--- src/rtl/stream_stats_if.sv ---
// rtl/stream_stats_if.sv - sample-in / statistics-out handshake bundle for stream_stats
//
// Purpose: groups the sample input channel and the frame-result output channel.
// Ports (signals):
//   in_valid / in_ready / in_data : sample handshake, signed W-bit samples
//   out_valid / out_ready         : frame result handshake
//   out_min / out_max / out_mean  : signed W-bit frame min, max, floor mean
//   out_var                       : unsigned 2W-bit floor population variance
// Modports: master = sample source / result consumer, slave = stream_stats.
interface stream_stats_if #(
  parameter int W        = 16,
  parameter int LOG2_LEN = 3
);
  logic                  in_valid;
  logic                  in_ready;
  logic signed [W-1:0]   in_data;
  logic                  out_valid;
  logic                  out_ready;
  logic signed [W-1:0]   out_min;
  logic signed [W-1:0]   out_max;
  logic signed [W-1:0]   out_mean;
  logic [2*W-1:0]        out_var;

  modport master (
    output in_valid, in_data, out_ready,
    input  in_ready, out_valid, out_min, out_max, out_mean, out_var
  );

  modport slave (
    input  in_valid, in_data, out_ready,
    output in_ready, out_valid, out_min, out_max, out_mean, out_var
  );
endinterface

--- src/rtl/stream_stats.sv ---
// rtl/stream_stats.sv - framed streaming min/max/mean/variance unit
//
// Purpose: accepts 2^LOG2_LEN signed samples per frame, then produces min, max,
// floor mean and exact floor population variance, held until consumed.
// Ports:
//   clk   : clock, all state on rising edge
//   rst   : asynchronous active-high reset
//   clear : synchronous frame abort (results hold, accumulators restart)
//   s     : stream_stats_if.slave (sample in, statistics out)
module stream_stats #(
  parameter int W        = 16,
  parameter int LOG2_LEN = 3
) (
  input  logic          clk,
  input  logic          rst,
  input  logic          clear,
  stream_stats_if.slave s
);

  localparam int SW = W + LOG2_LEN;          // running sum width
  localparam int QW = 2 * W + LOG2_LEN;      // running sum of squares width
  localparam int PW = 2 * W + 2 * LOG2_LEN;  // squared-sum width

  localparam logic signed [W-1:0] MIN_INIT = {1'b0, {(W-1){1'b1}}};
  localparam logic signed [W-1:0] MAX_INIT = {1'b1, {(W-1){1'b0}}};

  typedef enum logic [1:0] {S_ACC, S_SQ, S_VAR, S_DONE} state_t;

  state_t                state_q, state_d;
  logic [LOG2_LEN-1:0]   cnt_q, cnt_d;
  logic signed [SW-1:0]  sum_q, sum_d;
  logic [QW-1:0]         sumsq_q, sumsq_d;
  logic signed [W-1:0]   run_min_q, run_min_d;
  logic signed [W-1:0]   run_max_q, run_max_d;
  logic [PW-1:0]         sq_q, sq_d;
  logic                  out_valid_q, out_valid_d;
  logic signed [W-1:0]   res_min_q, res_min_d;
  logic signed [W-1:0]   res_max_q, res_max_d;
  logic signed [W-1:0]   res_mean_q, res_mean_d;
  logic [2*W-1:0]        res_var_q, res_var_d;

  logic signed [W-1:0]   x;
  logic signed [2*W-1:0] x_ext;
  logic [2*W-1:0]        x_sq;
  logic signed [PW-1:0]  sum_ext;
  logic [PW-1:0]         diff;

  assign x       = s.in_data;
  assign x_ext   = (2*W)'(x);
  // x*x is never negative, so the signed product reinterprets cleanly
  assign x_sq    = $unsigned(x_ext * x_ext);
  assign sum_ext = PW'(sum_q);
  // LEN*sumsq - sum^2 is LEN^2 times the population variance, always >= 0
  assign diff    = {sumsq_q, {LOG2_LEN{1'b0}}} - sq_q;

  assign s.in_ready  = (state_q == S_ACC);
  assign s.out_valid = out_valid_q;
  assign s.out_min   = res_min_q;
  assign s.out_max   = res_max_q;
  assign s.out_mean  = res_mean_q;
  assign s.out_var   = res_var_q;

  always_ff @(posedge clk or posedge rst) begin
    if (rst) begin
      state_q     <= S_ACC;
      cnt_q       <= '0;
      sum_q       <= '0;
      sumsq_q     <= '0;
      run_min_q   <= MIN_INIT;
      run_max_q   <= MAX_INIT;
      sq_q        <= '0;
      out_valid_q <= 1'b0;
      res_min_q   <= '0;
      res_max_q   <= '0;
      res_mean_q  <= '0;
      res_var_q   <= '0;
    end else begin
      state_q     <= state_d;
      cnt_q       <= cnt_d;
      sum_q       <= sum_d;
      sumsq_q     <= sumsq_d;
      run_min_q   <= run_min_d;
      run_max_q   <= run_max_d;
      sq_q        <= sq_d;
      out_valid_q <= out_valid_d;
      res_min_q   <= res_min_d;
      res_max_q   <= res_max_d;
      res_mean_q  <= res_mean_d;
      res_var_q   <= res_var_d;
    end
  end

  always_comb begin
    state_d     = state_q;
    cnt_d       = cnt_q;
    sum_d       = sum_q;
    sumsq_d     = sumsq_q;
    run_min_d   = run_min_q;
    run_max_d   = run_max_q;
    sq_d        = sq_q;
    out_valid_d = out_valid_q;
    res_min_d   = res_min_q;
    res_max_d   = res_max_q;
    res_mean_d  = res_mean_q;
    res_var_d   = res_var_q;

    if (clear) begin
      // abort wins over any accept or handshake in the same cycle
      state_d     = S_ACC;
      cnt_d       = '0;
      sum_d       = '0;
      sumsq_d     = '0;
      run_min_d   = MIN_INIT;
      run_max_d   = MAX_INIT;
      out_valid_d = 1'b0;
    end else begin
      case (state_q)
        S_ACC: begin
          if (s.in_valid) begin
            sum_d   = sum_q + SW'(x);
            sumsq_d = sumsq_q + QW'(x_sq);
            if (x < run_min_q) run_min_d = x;
            if (x > run_max_q) run_max_d = x;
            cnt_d = cnt_q + LOG2_LEN'(1);
            // counter wraps to zero on the LEN-th sample
            if (&cnt_q) state_d = S_SQ;
          end
        end
        S_SQ: begin
          sq_d    = $unsigned(sum_ext * sum_ext);
          state_d = S_VAR;
        end
        S_VAR: begin
          res_var_d   = (2*W)'(diff >> (2 * LOG2_LEN));
          res_mean_d  = W'(sum_q >>> LOG2_LEN);
          res_min_d   = run_min_q;
          res_max_d   = run_max_q;
          out_valid_d = 1'b1;
          state_d     = S_DONE;
        end
        S_DONE: begin
          if (s.out_ready) begin
            out_valid_d = 1'b0;
            cnt_d       = '0;
            sum_d       = '0;
            sumsq_d     = '0;
            run_min_d   = MIN_INIT;
            run_max_d   = MAX_INIT;
            state_d     = S_ACC;
          end
        end
        default: state_d = S_ACC;
      endcase
    end
  end

endmodule
--- src/flat_wrapper.sv ---
// flat-port wrapper written by rule: the top's interface ports become plain ports
module stream_stats_flat 
#(
  parameter int W        = 16,
  parameter int LOG2_LEN = 3
)
  (clk, rst, clear, s_in_valid, s_in_data, s_out_ready, s_in_ready, s_out_valid, s_out_min, s_out_max, s_out_mean, s_out_var);
  stream_stats_if #(.W(W), .LOG2_LEN(LOG2_LEN)) s_i ();
  input  logic clk;
  input  logic rst;
  input  logic clear;
  input wire logic [$bits(s_i.in_valid)-1:0] s_in_valid;
  input wire logic [$bits(s_i.in_data)-1:0] s_in_data;
  input wire logic [$bits(s_i.out_ready)-1:0] s_out_ready;
  output wire logic [$bits(s_i.in_ready)-1:0] s_in_ready;
  output wire logic [$bits(s_i.out_valid)-1:0] s_out_valid;
  output wire logic [$bits(s_i.out_min)-1:0] s_out_min;
  output wire logic [$bits(s_i.out_max)-1:0] s_out_max;
  output wire logic [$bits(s_i.out_mean)-1:0] s_out_mean;
  output wire logic [$bits(s_i.out_var)-1:0] s_out_var;
  assign s_i.in_valid = s_in_valid;
  assign s_i.in_data = s_in_data;
  assign s_i.out_ready = s_out_ready;
  assign s_in_ready = s_i.in_ready;
  assign s_out_valid = s_i.out_valid;
  assign s_out_min = s_i.out_min;
  assign s_out_max = s_i.out_max;
  assign s_out_mean = s_i.out_mean;
  assign s_out_var = s_i.out_var;
  stream_stats #(.W(W), .LOG2_LEN(LOG2_LEN)) u_core (.clk(clk), .rst(rst), .clear(clear), .s(s_i));
endmodule
--- config.mk ---
export PLATFORM = asap7
export DESIGN_NAME = stream_stats_flat
export DESIGN_NICKNAME = d
export VERILOG_FILES = /design/src/rtl/stream_stats_if.sv /design/src/rtl/stream_stats.sv /design/src/flat_wrapper.sv
export SDC_FILE = /design/constraint.sdc
export NUM_CORES = 2
export LEC_CHECK = 0
export BUFFER_PORTS_ARGS = -buffer_cell BUFx4_ASAP7_75t_R
export CORE_ASPECT_RATIO = 0.9
export CORE_MARGIN = 1
export CORE_UTILIZATION = 50
export CORNER = BC
export CTS_CLUSTER_DIAMETER = 40
export DETAILED_ROUTE_END_ITERATION = 10
export HOLD_SLACK_MARGIN = 15.0
export PLACE_DENSITY_LB_ADDON = 0.2
export RECOVER_POWER = 50
export SLEW_MARGIN = 20
export SYNTH_ARGS = -nofsm -noshare
export SYNTH_HDL_FRONTEND = slang
export SYNTH_SLANG_ARGS = --single-unit
export TNS_END_PERCENT = 5
--- constraint.sdc ---
# times in ps, capacitances in fF
create_clock -name clk -period 775 [get_ports clk]
set_input_delay 0 -clock clk [delete_from_list [all_inputs] [get_ports clk]]
set_output_delay 0 -clock clk [all_outputs]
set_load 10 [all_outputs]
==> Word level (Yosys, flattened, before mapping) <==
Index checks and enable logic that the tools add are counted.
{ "word_totals": {"register_bits": 210} }
{ "op_classes": {"n_addsub": 4, "n_reduce_logical": 11, "mux": 30, "bitwise": 1, "eq_ne": 8, "magnitude_cmp": 2, "multipliers": 2} }
{ "op_table": {"columns": ["op", "n"], "rows": [
  ["$mux 16", 8],
  ["$mux 35", 3],
  ["$pmux 35 s2", 1],
  ["$pmux 16 s2", 2],
  ["$mux 19", 3],
  ["$mul 19x19->38", 1],
  ["$pmux 19 s2", 1],
  ["$sub 38x38->38", 1],
  ["$add 35x32->35", 1],
  ["$mul 16x16->32", 1],
  ["$add 19x16->19", 1],
  ["$gt 16x16->1", 1],
  ["$lt 16x16->1", 1],
  ["$mux 3", 3],
  ["$ne 3x2->1 const B", 3],
  ["$reduce_and 3->1", 3],
  ["$mux 2", 4],
  ["$pmux 2 s4", 1],
  ["$reduce_and 4->1", 2],
  ["$ne 3x3->1 const B", 2],
  ["$pmux 3 s2", 1],
  ["$reduce_and 2->1", 3],
  ["$reduce_bool 3->1", 2],
  ["$eq 2x2->1 const B", 2],
  ["6 further kinds", 7]
]} }

==> Depth between registers and ports, before layout <==
{ "logic_depth": {"depth_word": 5, "mapped_depth": 33, "depth_no_buf": 30} }

==> Worst setup path before layout <==
OpenSTA, ideal clock, no wires.
{ "synth_timing": {"kind": "reg2reg", "startpoint": "register u_core.sum_q[4]", "endpoint": "register u_core.sq_q[35]", "path_stages_with_launch": 30, "path_buffers": 4, "period_less_slack_ps": 801.2, "setup_slack_ps": -26.2, "t_arrival_ps": 786.6, "cell_sequence": "DFFASRHQNx1 > BUFx2 > BUFx2 > BUFx2 > BUFx2 > OR2x2 > FAx1 > FAx1 > XOR2x2 > FAx1 > INVx1 > FAx1 > INVx1 > FAx1 > XNOR2x2 > XNOR2x2 > AND2x2 > INVx1 > AO21x1 > OA21x2 > OA31x2 > OA211x2 > OA31x2 > AO22x2 > MAJx2 > OR2x2 > AO32x1 > AND4x2 > XNOR2x1 > AO21x2"} }
{ "synth_via": {"elab_chain_len": 1} }
{ "synth_rtl": {"columns": ["item", "line", "rtl"], "rows": [
  ["from (decl)", "stream_stats.sv:31", "logic signed [SW-1:0] sum_q, sum_d;"],
  ["from (signal assigned)", "stream_stats.sv:80", "sum_q <= sum_d;"],
  ["$mul 19x19->38", "stream_stats.sv:130", "sq_d = $unsigned(sum_ext * sum_ext);"],
  ["to (signal assigned)", "stream_stats.sv:84", "sq_q <= sq_d;"],
  ["to (decl)", "stream_stats.sv:35", "logic [PW-1:0] sq_q, sq_d;"]
]} }
No other way between the ends.
A chain may end at the register's enable or synchronous reset.

==> Final worst setup path <==
{ "layout_timing": {"startpoint": "register u_core.sum_q[3]", "endpoint": "register u_core.sq_q[35]"} }
Same word-level chain as after synthesis.

==> results.txt <==
- Outcome: finished, final reports clean
- Drt drc: 0
- Total Die Area: 0.001107 mm^2
* Register clock-pin slew on the reported worst setup and hold paths: 17 ps
- Total vias in the final route: approximately 34,000
- Sequential elements use 16.21% of the synthesized area.
- Measured in cells, the most critical reg-to-reg path has a length of 25.
- Wirelength, routed: between 10,000 and 15,000 um
* Post-synth top cells: 841 x INVx1_ASAP7_75t_R, 437 x XNOR2x2_ASAP7_75t_R, 395 x FAx1_ASAP7_75t_R
- Wire length of the first global-routing pass: about 17,000 um
* Maximum clock frequency: around 1.3 GHz
* Cell at the slowest stage of the critical path: DFFASRHQNx1_ASAP7_75t_R
* Relative slew margins: between 10% and 20%
- Once the floorplan was initialized, standard cells occupied between 50% and 60% of the core.
- For this run, the number of standard cells in the final layout without fillers is about 4,600.
- Chip Width: between 30 and 40 um
* Vias in the first global route: 29,740
- Across the run, the number of max-cap violations was 0.
* Count of mapped cells out of synthesis: roughly 4,000
* DR vias/cell: 7.336
- The largest single stage delay on the critical path is 75 ps.
* Post-detailed-placement cell area: approximately 510 um^2
- The number of pins exceeding their max-slew limit in the final report was 0.
* Final worst clock skew: ~5.5 ps
- Endpoint of the worst hold-timing path: u_core.run_min_q[6]$_DFFE_PP1P_
- At the end of routability-driven placement, the weighted congestion stood at 0.5976.
* WP buf/inv: 3
- Setup repair after global routing could not meet its margin everywhere.
- The startpoint identified for the worst register-to-register timing path is u_core.sum_q[3]$_DFFE_PP0P_.
- The count of nets left with antenna violations once routing finished came out at 0.
* Cell family contributing the most delay on the critical path: adder cells
- CTS Buf Count: 14
- Crit path arrival time: 805 ps
- Setup violations remaining at the end of the flow were counted as 0.
- Rows: roughly 110
* Yosys reg bits: roughly 210
- Count of buffers inserted at the top-level ports: roughly 100
- Most area-consuming cells after synthesis: FAx1_ASAP7_75t_R 16%, DFFASRHQNx1_ASAP7_75t_R 16%, XNOR2x2_ASAP7_75t_R 14%, INVx1_ASAP7_75t_R 7.5%, MAJx2_ASAP7_75t_R 5.7%
* Max Fanout on Critical Path: 11
* Data required time of the worst path: 823 ps
* Syn Area/Cell: between 0.1 and 0.15 um^2
- DP Cell Count: between 4,000 and 5,000
- Share of cells above drive strength 1: 40.24%
- After synthesis, the netlist uses 50 different library cells.
* Global-route usage over all layers: around an eighth
- Capture instance of the worst register-to-register path: u_core.sq_q[35]$_DFFE_PP0P_
- For the finished layout, the period the worst path requires is roughly 760 ps.
* Category of the critical setup timing path: reg -> reg
* Post-DP HPWL: between 8000 and 9000 um
* Yosys top cell by area: FAx1_ASAP7_75t_R
* Cell with the most instances on the worst path: FAx1_ASAP7_75t_R
* Clk Latency, worst-skew pair: 65 ps
- Fraction of registers with async set/reset: between 90% and 100%
* Depth of the CTS H-tree: 1
- Entering global routing, the biggest net connects approximately 110 pins.
- The clock net in this run drives a total of roughly 210 sinks.
- Endpoint type of the worst setup path: register
* Core Region: around 970 um^2
- Number of hold violations in the final report: 0
- Remaining Overflow, GRT: 0
- Yosys warnings: 1
- 1st-pass router iterations: 4
* Reg2Reg Setup Slack: 18 ps
* IO Count: ~100
- Sum Neg Setup Slack: 0 ps
- The floorplan step set the die height to between 30 and 40 um.
- Relative to the synthesized area, the layout overhead comes to 7.355%.
* Clock tree buffer depth: 3
- Ys flop type: DFFASRHQNx1_ASAP7_75t_R
* Mean routed wirelength per cell: about 2.4 um
* Clock tree root buffer cell: BUFx8_ASAP7_75t_R
- After routing the design area is 524.8 um^2.
- Area fraction of the dominant cell type after synthesis: between 10% and 20%
- At the pin with the least slew margin, the transition time is ~260 ps.
* Period Utilization, post-route: 97.67%
- 0 antenna diodes ended up in the layout.
* Post-Synthesis Cell Area: between 400 and 500 um^2
* Starting DRC count in detailed routing: just under 1,000
- Kind of start point of the critical path: register
- Hold Startpoint: s_in_data[6]
- Most used standard cell by instance count after synthesis: INVx1_ASAP7_75t_R
- TritonCTS clock tree: built
- The min-delay analysis places its worst path in the category in -> reg.
- In the final design database the tool counted 4,773 nets.
- Number of instances on the worst hold path: 6
-- flip-flops by register name (all words and copies together) (netlist names) --
name,flops
u_core.s.out_max,16
u_core.cnt_q,3
u_core.sum_q,19
u_core.state_q,2
u_core.run_min_q,16
u_core.sq_q,37
u_core.s.out_valid,1
u_core.s.out_min,16
u_core.s.out_var,32
u_core.run_max_q,16
u_core.sumsq_q,35
u_core.s.out_mean,16
-- worst max path at each step --
stage | slack, ps | to | cells past startpoint | startpoint
2_1_floorplan | -2 | u_core.sumsq_q[33]$_DFFE_PP0P_ | 33 | s_in_data[2]
3_3_place_gp | 2 | u_core.sq_q[35]$_DFFE_PP0P_ | 28 | u_core.sum_q[9]$_DFFE_PP0P_
3_5_place_dp | -5 | u_core.sq_q[35]$_DFFE_PP0P_ | 28 | u_core.sum_q[5]$_DFFE_PP0P_
4_1_cts | 3 | u_core.sq_q[35]$_DFFE_PP0P_ | 25 | u_core.sum_q[11]$_DFFE_PP0P_
5_1_grt | -5 | u_core.sq_q[35]$_DFFE_PP0P_ | 26 | u_core.sum_q[10]$_DFFE_PP0P_
6_report | 18 | u_core.sq_q[35]$_DFFE_PP0P_ | 25 | u_core.sum_q[3]$_DFFE_PP0P_
-- logic make-up after synthesis --
logic type	share of synthesized area [%]
compound gates	14.54
xor+xnor	19.20
fa+ha+maj	22.21
buf+inv	10.48
flops	16.21
other cells	0.008948
simple gates	17.36
-- layout make-up --
cell class                 count  area [um^2]
tap                          273        7.961
clock buffer                  18        4.753
clock inverter                 5       0.6415
tie                          209        9.142
sequential                   209        79.23
inverter                     842        36.89
multi-input combinational   2771        358.4
fill                        5386        443.1
timing repair buffer         310        27.72
-- metal layers --
layer | GRT usage (%) | routed length (um) | up-vias
M7 | 0 | 0 | -
M6 | 0 | 5 | 0
M5 | 0.6067 | 80 | 4
M4 | 3.848 | 1478 | 97
M3 | 21.82 | 4943 | 2248
M2 | 32.01 | 4490 | 19620
M1 | - | - | 12050
-- placed cells by master, fill, tap and decap left out, types with 25 or more instances in the layout --
cell / netlist / layout
OA211x2_ASAP7_75t_R: 50 / 50
BUFx3_ASAP7_75t_R: 3 / 106
AOI21x1_ASAP7_75t_R: 29 / 29
BUFx2_ASAP7_75t_R: 188 / 117
FAx1_ASAP7_75t_R: 395 / 395
AND3x1_ASAP7_75t_R: 73 / 72
BUFx4_ASAP7_75t_R: 1 / 66
AO32x1_ASAP7_75t_R: 38 / 38
OR3x1_ASAP7_75t_R: 66 / 65
TIEHIx1_ASAP7_75t_R: 1 / 209
NOR2x1_ASAP7_75t_R: 196 / 196
OAI21x1_ASAP7_75t_R: 66 / 66
AND2x2_ASAP7_75t_R: 252 / 252
AOI22x1_ASAP7_75t_R: 25 / 25
NAND2x1_ASAP7_75t_R: 187 / 187
AO21x1_ASAP7_75t_R: 186 / 186
XOR2x2_ASAP7_75t_R: 147 / 147
OA21x2_ASAP7_75t_R: 151 / 151
OR2x2_ASAP7_75t_R: 122 / 122
DFFASRHQNx1_ASAP7_75t_R: 209 / 209
XNOR2x2_ASAP7_75t_R: 437 / 437
MAJx2_ASAP7_75t_R: 213 / 213
INVx1_ASAP7_75t_R: 841 / 840
-- what timing repair did --
action,in CTS,in global routing
endpoints found under the setup margin,1,4
pin swaps,1,18
hold buffers,75,0
gates cloned,0,0
setup buffers,2,19
gates resized for setup,0,4
hold endpoints to repair,107,0
-- metrics by stage --
stage	hold WS (ps)	utilization [%]	worst slack, ps
after global routing	19.71	54.22	-4.940
final	20.88	54.22	18.08
after detailed placement	22.75	53.00	-4.503
after global placement	23.00	53.00	2.024
after floorplan	8.990	-	-1.638
after CTS	16.11	54.14	2.989
-- worst register-to-register path, stage by stage, from the launching register on --
cell and delay, ps:
DFFASRHQNx1_ASAP7_75t_R 75, BUFx3_ASAP7_75t_R 37, NOR2x1_ASAP7_75t_R 27, XNOR2x2_ASAP7_75t_R 27, XNOR2x2_ASAP7_75t_R 27, FAx1_ASAP7_75t_R 46
FAx1_ASAP7_75t_R 55, FAx1_ASAP7_75t_R 36, INVx1_ASAP7_75t_R 15, FAx1_ASAP7_75t_R 31, INVx1_ASAP7_75t_R 14, FAx1_ASAP7_75t_R 59
XNOR2x2_ASAP7_75t_R 34, XOR2x2_ASAP7_75t_R 24, NAND2x1_ASAP7_75t_R 13, OR3x1_ASAP7_75t_R 14, OA31x2_ASAP7_75t_R 23, OA211x2_ASAP7_75t_R 23
OA31x2_ASAP7_75t_R 23, AO22x2_ASAP7_75t_R 22, MAJx2_ASAP7_75t_R 20, OR2x2_ASAP7_75t_R 16, AO32x1_ASAP7_75t_R 18, AND4x2_ASAP7_75t_R 27
XNOR2x1_ASAP7_75t_R 17, AO21x2_ASAP7_75t_R 16
Power is left out: the tool's default activity adds up to more than one toggle a clock period on the data nets, which glitch-free logic cannot reach.
